### config.mk
export PLATFORM = asap7
export DESIGN_NAME = encoder_scan
export DESIGN_NICKNAME = d
export VERILOG_FILES = /design/src/rtl/encoder_scan.sv
export SDC_FILE = /design/constraint.sdc
export NUM_CORES = 1
export LEC_CHECK = 0
export ABC_AREA = 0
export BUFFER_PORTS_ARGS = -buffer_cell BUFx2_ASAP7_75t_R
export CORE_ASPECT_RATIO = 1.4
export CORE_UTILIZATION = 45
export CORNER = TC
export CTS_BUF_LIST = BUFx8_ASAP7_75t_R
export CTS_CLUSTER_SIZE = 10
export DETAILED_ROUTE_END_ITERATION = 10
export PLACE_DENSITY_LB_ADDON = 0.12
export SYNTH_ARGS = -nofsm -noshare
export SYNTH_HDL_FRONTEND = slang
export SYNTH_SLANG_ARGS = --single-unit
### constraint.sdc
# times in ps, capacitances in fF
create_clock -name clk -period 620 [get_ports clk]
set_input_delay 93 -clock clk [delete_from_list [all_inputs] [get_ports clk]]
set_output_delay 93 -clock clk [all_outputs]
set_load 1 [all_outputs]
### src/rtl/encoder_scan.sv
// encoder_scan: sequential 8-to-3 encoder, the reverse of the 3-to-8 decoder.
// It accepts one vector with zero or more set bits. It then emits the index of
// each set bit, one per output beat, starting with the lowest index.
//
// Ports:
//   clk        clock; all state changes on the rising edge
//   rst        synchronous, active-high reset
//   in_valid   producer presents `in`
//   in_ready   block can accept a vector (IDLE and not in reset)
//   in         request vector, sampled only at accept
//   out_valid  out / out_none / out_last are valid (SCAN)
//   out_ready  consumer accepts the current beat
//   out        index of the lowest bit still pending
//   out_none   beat reports an all-zero input vector
//   out_last   final beat for the current vector
//
// WIDTH must equal 2**OUT_W.
module encoder_scan #(
    parameter int WIDTH = 8,
    parameter int OUT_W = 3
) (
    input  logic             clk,
    input  logic             rst,
    input  logic             in_valid,
    output logic             in_ready,
    input  logic [WIDTH-1:0] in,
    output logic             out_valid,
    input  logic             out_ready,
    output logic [OUT_W-1:0] out,
    output logic             out_none,
    output logic             out_last
);

    typedef enum logic {IDLE, SCAN} state_t;

    state_t           state_q, state_d;
    logic [WIDTH-1:0] pend_q, pend_d;
    logic             none_q, none_d;
    logic [OUT_W-1:0] low_idx;
    logic             single;
    logic             beat;

    // Find the lowest set bit of pending. The loop scans downward, so the
    // last assignment made is the one for the lowest index. An empty pending
    // register gives index 0, which is the value the zero-vector beat reports.
    always_comb begin
        low_idx = '0;
        for (int i = WIDTH - 1; i >= 0; i--) begin
            if (pend_q[i]) low_idx = OUT_W'(i);
        end
    end

    // The vector has exactly one set bit when it is non-zero and clearing its
    // lowest set bit leaves nothing.
    assign single = (pend_q != '0) && ((pend_q & (pend_q - WIDTH'(1))) == '0);

    assign out_valid = (state_q == SCAN);
    assign in_ready  = (state_q == IDLE) && !rst;
    assign out       = low_idx;
    assign out_none  = (state_q == SCAN) && none_q;
    assign out_last  = (state_q == SCAN) && (none_q || single);
    assign beat      = out_valid && out_ready;

    always_comb begin
        state_d = state_q;
        pend_d  = pend_q;
        none_d  = none_q;
        case (state_q)
            IDLE: begin
                if (in_valid) begin
                    state_d = SCAN;
                    pend_d  = in;
                    none_d  = (in == '0);
                end
            end
            SCAN: begin
                if (beat) begin
                    pend_d = pend_q & (pend_q - WIDTH'(1));
                    if (out_last) begin
                        state_d = IDLE;
                        none_d  = 1'b0;
                    end
                end
            end
            default: state_d = IDLE;
        endcase
    end

    always_ff @(posedge clk) begin
        if (rst) begin
            state_q <= IDLE;
            pend_q  <= '0;
            none_q  <= 1'b0;
        end else begin
            state_q <= state_d;
            pend_q  <= pend_d;
            none_q  <= none_d;
        end
    end

endmodule

==> reports/qor.csv, run 1 <==
stage;metric;value;unit
outcome;run status;finished clean;
setup_path;critical path endpoint category;output port;
setup_path;CP Launch Type;flop;
clock_tree;clk root buf;BUFx8;
setup_path;worst stage delay on the critical path;74;ps
synth;Avg Cell Area, Syn;0.119;sq um
clock_tree;htree depth;1;
clock_tree;CTS resizes;0;
drt;Antenna Violating Nets Remaining;0;
floorplan;Die Ht;7.69;um
synth;Synth Flop Type;DFFHQNx1;
floorplan;DIE AREA;46.6;sq um
finish;Non-Filler Instances;138;
clock_tree;hold buffers post-CTS;0;
setup_path;CP arrival;297;ps
synth;dominant cell type by area after synthesis;DFFHQNx1;
timing;final-report max-slew violation count;0;
timing;slew at the pin closest to its max-slew limit;149;ps
placement;GPL Wtd Cong;0.548;
global_routing;GR Layer Usage M2;0.118;
power;Power Density;5100;nW/um^2
timing;Slew headroom;0.535;
drt;drt first-iter violations;13;
drt;via-per-instance ratio;5.79;
clock_tree;clock-pin slew on the worst setup and hold paths;10;ps
global_routing;M4 Use GR;0.0388;
floorplan;core area;21.6;sq um
placement;dpl cell area;11.8;sq um
timing;fmax;2570;MHz
floorplan;Starting Density;0.482;
timing;RSZ-0062 raised after global routing;no;
floorplan;die width;6.06;um
setup_path;crit-path max FO;8;
setup_path;Worst Path Required;527;ps
global_routing;first-pass GRT wire length;334;um
drt;drc violations;0;
synth;Synth Cell Area;10.4;sq um
global_routing;total gr overflow;0;
power;Peak VDD IR;1.37;mV
drt;M2 WL;72;um
synth;sequential share of the synthesized area;0.281;
drt;DR WL/cell;1.38;um
global_routing;gr busiest metal;M2;
synth;Synth area leaders;DFFHQNx1 (28%), AO21x1 (8.4%), NAND2x1 (5.9%);
timing;Setup Skew;0.956;ps
placement;placed cell count;135;
finish;area added between synthesis and finish;18.9;%
timing;final period utilization;0.629;
synth;distinct cell type count of the synthesized netlist;24;
worst_hold_path;Hold WC Path Type;primary input to flop;
finish;final core utilization;0.573;
setup_path;CP Class;flop to output port;
finish;Inserted Diodes;0;
timing;setup violators final;0;
synth;synth cell count leaders;AO21x1 (10), DFFHQNx1 (10), NAND2x1 (7);
placement;input/output buffers;18;
placement;DP HPWL;155;um
synth;FF+latch count, synth;10;
setup_path;slowest CP cell;DFFHQNx1;
finish;share of cells above drive strength 1;0.337;
finish;Final Net Count;112;
clock_tree;Clk Latency, worst-skew pair;42;ps
power;Tot Pwr;63.0;uW
finish;cell area after layout;12.4;sq um
power;Pleak;0.00970;uW
floorplan;num rows;20;
drt;vias post-DR;799;
drt;final wirelength;191;um
timing;min Tclk post-route;390;ps
clock_tree;CTS tree;done;
clock_tree;# Post-CTS Setup Buffers;0;
synth;YS warnings;1;
drt;drt first pass iters;2;
synth;Mapped Nets;99;
global_routing;Global Route Usage Sum;0.0575;
drt;M4 WL;17;um
timing;final hold vios;0;
floorplan;io pins;19;
drt;M3 wire len;95;um
synth;area share of the largest cell type after synthesis;0.281;
run;Max-Cap Viols;0;
clock_tree;clock buffer depth;2;
timing;Sum Neg Setup Slack;0;ps
global_routing;vias in the first global route;788;
global_routing;M3 GRT Util;0.108;
global_routing;largest net degree at the start of global routing;19;
synth;Post-synth ARST share;0;
setup_path;CP cell instances;AND4x1 > AND5x1 > OR4x1 > OAI22x1 > BUFx2;
synth;cells after synthesis;87;
clock_tree;clk sinks;10;
clock_tree;TritonCTS Buffers;3;
[worst paths after layout]
kind / startpoint / depth (start not counted) / slack, ps / to
setup reg to reg: out_valid / 5 / 321 / pend_q[6]
hold reg to reg: none_q / 2 / 82 / none_q
hold / removal: out_ready / 2 / 69 / out_valid
setup / recovery: pend_q[0] / 5 / 230 / out_last
[logic make-up (layout without fill, tap and decap cells)]
group | count (synthesis) | in the layout | share of synthesized area
buffers and inverters | 16 | 27 | 0.125
AND/OR/NAND/NOR | 28 | 28 | 0.245
adder cells (fa/ha/maj) | 1 | 1 | 0.0126
flip-flops | 10 | 10 | 0.281
AO/OA/AOI/OAI | 32 | 32 | 0.337
[placed cells by master (no fill, tap or decap)]
cell type / instances
MAJx2: 1
AOI21x1: 5
AND3x1: 5
OAI21x1: 5
OAI22x1: 1
AO32x1: 5
OR3x1: 1
AND2x2: 6
INVx1: 6
AO21x1: 10
NAND2x1: 7
OA21x2: 4
OR5x1: 1
AND5x1: 1
OR4x1: 2
NOR2x1: 4
BUFx8: 3
DFFHQNx1: 10
AOI221x1: 1
AND4x1: 1
BUFx2: 18
OA211x2: 1
[worst max-delay path: cells and delay by family (launching register included)]
family	cells	cell delay, ps
flops	1	74
simple gates	3	134
buf+inv	1	30
compound gates	1	15
[per-layer routing]
metal  vias up  share of wire
M3          28           0.50
M7           -              0
M4           8          0.089
M2         431           0.38
M1         332              -
M5           0          0.026
M6           0              0
[through the flow]
step	setup slack, ps	hold slack [ps]
floorplan	326	76.8
global placement	281	82.1
detailed placement	278	82.3
CTS	231	69.4
global route	222	70.2
finish	230	68.7
[power breakdown]
part	total, uW	internal, uW	leakage (uW)	switching (uW)
clock	22.7	16.3	0.000716	6.38
combinational	16.2	8.75	0.00674	7.42
sequential	24.1	20.9	0.00224	3.25
total	63.0	46.0	0.00970	17.0
[sequential cells by signal (all words and copies together), names as in the netlist]
register,cells
out_valid,1
pend_q,8
none_q,1
[layout make-up]
cell class	instances	area, sq um
Fill cell	132	9.21
Inverter	6	0.262
Timing Repair Buffer	18	1.31
Sequential cell	10	2.92
Clock buffer	3	0.525
Multi-Input combinational cell	61	6.18
Tap cell	40	1.17
Note: power is estimated with default switching activity, not from simulation.
==> inputs of run 2 (changes only) <==
- clock period: 620 -> 330 ps (I/O delays scaled with it)
==> run 2 against run 1 <==
Clock skew grew 0.12 ps. Global-route usage is essentially flat. Non-clock buffer count grew 5. Hold slack lost 41 ps. Cell count grew 3.6%. Sequential share of layout area shrank 0.83 points. Critical path depth is the same. Register-to-register slack lost 240 ps. Sequential power grew 80%. Power grew 94%. Clock power grew 90%. Die area is the same. Critical path type unchanged. Largest cell class unchanged.
==> reports/qor.csv, run 2 (same netlist as run 1, synthesis figures left out) <==
stage;metric;value;unit
clock_tree;clock-pin slew on the worst setup and hold paths;11;ps
global_routing;largest net degree at the start of global routing;12;
finish;max reg flops;8;
finish;share of cells above drive strength 1;0.379;
global_routing;total gr overflow;0;
drt;DR WL/cell;1.45;um
setup_path;CP arrival;271;ps
timing;final-report max-slew violation count;0;
placement;DP HPWL;162;um
global_routing;vias in the first global route;819;
clock_tree;clock buffer depth;2;
finish;Final Net Count;117;
setup_path;worst reg2reg setup slack;80;ps
setup_path;FF-to-FF path depth;5;
timing;RSZ-0062 raised after global routing;no;
floorplan;Die Ht;7.69;um
floorplan;DIE AREA;46.6;sq um
run;Max-Cap Viols;0;
clock_tree;clk root buf;BUFx8;
clock_tree;TritonCTS Buffers;3;
timing;final period utilization;0.970;
worst_hold_path;Hold WC Path Type;primary input to flop;
floorplan;die width;6.06;um
power;Sw Ratio;0.272;
drt;drt first pass iters;2;
clock_tree;htree depth;1;
timing;Sum Neg Setup Slack;0;ps
finish;most frequent cells in the layout;BUFx2 (18), AO21x1 (10), DFFHQNx1 (10);
drt;drt first-iter violations;29;
placement;input/output buffers;18;
finish;most common cell after layout, fill and taps aside;BUFx2;
drt;Antenna Violating Nets Remaining;0;
power;Clock power frac;0.354;
timing;setup violators final;0;
power;Sw Pwr;33.2;uW
finish;Reg with most FFs;pend_q;
global_routing;Global Route Usage Sum;0.0579;
worst_hold_path;hold depth;2;
finish;area added between synthesis and finish;23.3;%
drt;final wirelength;207;um
finish;final core utilization;0.594;
timing;fmax;3120;MHz
setup_path;critical path endpoint category;output port;
clock_tree;hold buffers post-CTS;0;
power;sequential share of power;0.356;
drt;vias post-DR;830;
power;P_int;88.7;uW
timing;Slew headroom;0.702;
timing;Setup Skew;1.08;ps
setup_path;Worst Path Required;281;ps
setup_path;crit-path max FO;7;
timing;slew at the pin closest to its max-slew limit;95.4;ps
setup_path;CP Class;flop to output port;
floorplan;Starting Density;0.482;
finish;Inserted Diodes;0;
timing;hold slack;27.5;ps
power;Pleak;0.0104;uW
power;Power Density;9520;nW/um^2
timing;final hold vios;0;
clock_tree;Clk Latency, worst-skew pair;42;ps
floorplan;io pins;19;
timing;min Tclk post-route;320;ps
clock_tree;clk sinks;10;
placement;GPL Wtd Cong;0.545;
clock_tree;CTS tree;done;
global_routing;first-pass GRT wire length;345;um
power;Peak VDD IR;3.64;mV
floorplan;core area;21.6;sq um
floorplan;num rows;20;
drt;drc violations;0;
drt;via-per-instance ratio;5.80;
outcome;run status;finished clean;
power;Gate power share;0.290;
setup_path;CP Launch Type;flop;
run 2: cell types whose count changed in the layout (fill, tap and decap cells not counted), sizes merged:
cell / change
BUF: +5
run 2: per-layer routing:
metal / vias to the layer above / GRT usage / wire [um]
M4: 5 / 0.0302 / 21
M5: 0 / 0.0175 / 3
M3: 44 / 0.120 / 107
M7: - / 0 / 0
M6: 0 / 0 / 0
M2: 439 / 0.115 / 74
M1: 342 / - / -
run 2: path summary, 6_finish.rpt:
path                             endpoint       from
worst max-delay path             out_last  pend_q[1]
worst min-delay path            out_valid  out_ready
worst max register to register  pend_q[3]  out_valid
worst min register to register     none_q     none_q
run 2: repair_timing:
item | 4_1_cts | 5_1_grt
pin swaps | 0 | 1
setup endpoints to repair | 1 | 1
gates cloned | 0 | 0
hold endpoints to repair | 0 | 0
resized for setup | 1 | 0
setup buffers | 0 | 2
run 2: critical path, stage by stage (launching register included):
cell and delay [ps]:
DFFHQNx1 69, AND4x2 55, AND5x1 44, OR4x1 21
OAI22x1 14, BUFx2 25
run 2: area by class of cell:
class / count / area [sq um]
fillers: 128 / 8.76
flip-flops and latches: 10 / 2.92
repair buffers: 23 / 1.75
well taps: 40 / 1.17
multi-input cells: 61 / 6.20
clock buffers: 3 / 0.525
inverters: 6 / 0.262
run 2: power by group through the flow:
stage	clock (uW)	sequential [uW]	combinational (uW)
6_report	43.2	43.5	35.3
2_1_floorplan	0	41.5	31.5
4_1_cts	43.3	43.4	33.7
3_3_place_gp	0	44.2	33.4
3_5_place_dp	0	44.3	33.4
5_1_grt	44.5	43.8	37.1
run 2: per-stage QoR:
step	setup slack [ps]	std cells	total power, uW	cell area, sq um
detailed placement	43.3	138	77.7	12.1
floorplan	79.5	87	73.0	10.4
global placement	47.1	138	77.6	12.1
global route	2.26	143	125	12.8
finish	9.74	143	122	12.8
CTS	5.34	141	121	12.6
==> inputs of run 3 (changes only) <==
- clock period: 330 -> 352 ps (I/O delays scaled with it)
==> run 3 against run 2 <==
Via count decreased by 2.2%. Critical path type unchanged. Critical path depth did not move. Sequential power shrank 4.6%. Core utilization fell by 1.6 points. Critical endpoint unchanged. Clock power is 7.4% lower. Global-route usage about the same. Cell count shrank 2.8%. Count of clock-buffer cells in the layout is the same. Clock skew shrank 0.28 ps. Highest routed layer unchanged.
==> reports/qor.csv, run 3 (same netlist as run 1, synthesis figures left out) <==
stage;metric;value;unit
placement;GPL Wtd Cong;0.547;
clock_tree;htree depth;1;
clock_tree;clk root buf;BUFx8;
run;Max-Cap Viols;0;
drt;M2 WL;72;um
worst_hold_path;hold_sp;out_ready;
global_routing;vias in the first global route;771;
clock_tree;clock buffer depth;2;
finish;share of cells above drive strength 1;0.354;
floorplan;Die Ht;7.69;um
timing;slew at the pin closest to its max-slew limit;93.1;ps
power;Peak VDD IR;2.60;mV
finish;max reg flops;8;
drt;via-per-instance ratio;5.84;
timing;min Tclk post-route;337;ps
clock_tree;Clk Latency, worst-skew pair;42;ps
setup_path;CP arrival;284;ps
setup_path;FF-to-FF Start;out_valid;
drt;M4 WL;20;um
floorplan;DIE AREA;46.6;sq um
floorplan;die width;6.06;um
setup_path;CP cell instances;AND4x2 > AND5x1 > OR4x1 > OAI22x1 > BUFx2;
timing;RSZ-0062 raised after global routing;no;
finish;most common cell after layout, fill and taps aside;BUFx2;
drt;vias post-DR;812;
worst_hold_path;Hold WC Path Type;primary input to flop;
global_routing;largest net degree at the start of global routing;12;
setup_path;CP Launch Type;flop;
drt;drt first pass iters;2;
timing;Slew headroom;0.709;
drt;DR WL/cell;1.42;um
drt;Antenna Violating Nets Remaining;0;
timing;fmax;2970;MHz
finish;area added between synthesis and finish;19.9;%
global_routing;Global Route Usage Sum;0.0582;
floorplan;io pins;19;
clock_tree;# Post-CTS Setup Buffers;0;
global_routing;total gr overflow;0;
clock_tree;clk sinks;10;
floorplan;core area;21.6;sq um
timing;Worst Setup Slack, final;15.2;ps
setup_path;slowest CP cell;DFFHQNx1;
timing;setup violators final;0;
placement;input/output buffers;18;
timing;Sum Neg Setup Slack;0;ps
clock_tree;clock-pin slew on the worst setup and hold paths;11;ps
floorplan;num rows;20;
clock_tree;hold buffers post-CTS;0;
floorplan;Starting Density;0.482;
placement;DP HPWL;161;um
finish;Inserted Diodes;0;
clock_tree;CTS tree;done;
timing;final hold vios;0;
finish;Final Net Count;113;
setup_path;CP Class;flop to output port;
setup_path;Worst Setup SP;pend_q[0];
setup_path;critical path's top delay family;simple AND/OR/NAND/NOR gates;
setup_path;critical path endpoint category;output port;
placement;Place WS;55.5;ps
clock_tree;CTS resizes;0;
timing;final-report max-slew violation count;0;
power;Power Density;8950;nW/um^2
drt;M3 wire len;97;um
setup_path;crit-path max FO;8;
finish;Reg with most FFs;pend_q;
setup_path;worst stage delay on the critical path;74;ps
timing;Setup Skew;0.797;ps
setup_path;critical path buffer and inverter count;1;
finish;most frequent cells in the layout;BUFx2 (18), AO21x1 (10), DFFHQNx1 (10);
outcome;run status;finished clean;
drt;drc violations;0;
global_routing;first-pass GRT wire length;336;um
drt;final wirelength;198;um
drt;drt first-iter violations;10;
timing;final period utilization;0.957;
clock_tree;TritonCTS Buffers;3;
setup_path;Worst Path Required;299;ps
power;Pleak;0.00984;uW
[run 3: final cells by class]
| class | instances | area [sq um] |
|---|---|---|
| Clock buffer | 3 | 0.525 |
| Fill cell | 122 | 9.11 |
| Inverter | 6 | 0.262 |
| Multi-Input combinational cell | 61 | 6.20 |
| Sequential cell | 10 | 2.92 |
| Tap cell | 40 | 1.17 |
| Timing Repair Buffer | 19 | 1.40 |
[run 3: per-stage QoR]
step	cell area (sq um)	power, uW	hold WS [ps]	std cells	util
2_1_floorplan	10.4	68.4	54.8	87	-
5_1_grt	12.5	115	31.7	139	0.578
3_5_place_dp	11.9	72.1	75.4	136	0.553
4_1_cts	12.5	112	30.3	139	0.577
3_3_place_gp	11.9	72.2	76.2	136	0.553
6_report	12.5	112	30.6	139	0.578
[run 3: worst paths after layout]
kind	endpoint	slack [ps]	depth (start not counted)
hold / removal	out_valid	31	2
setup / recovery	out_last	15	5
hold reg to reg	none_q	83	2
setup reg to reg	pend_q[6]	95	5
[run 3: report_power, final]
group | switching (uW) | internal, uW
logic | 14.2 | 15.9
clock network | 11.2 | 28.8
registers | 4.71 | 36.7
[run 3: metal layers]
layer / track usage / vias to the layer above / part of all wire
M4: 0.0369 / 8 / 0.10
M7: 0 / - / 0
M1: - / 334 / -
M5: 0.0285 / 0 / 0.035
M2: 0.105 / 429 / 0.36
M3: 0.117 / 41 / 0.49
M6: 0 / 0 / 0
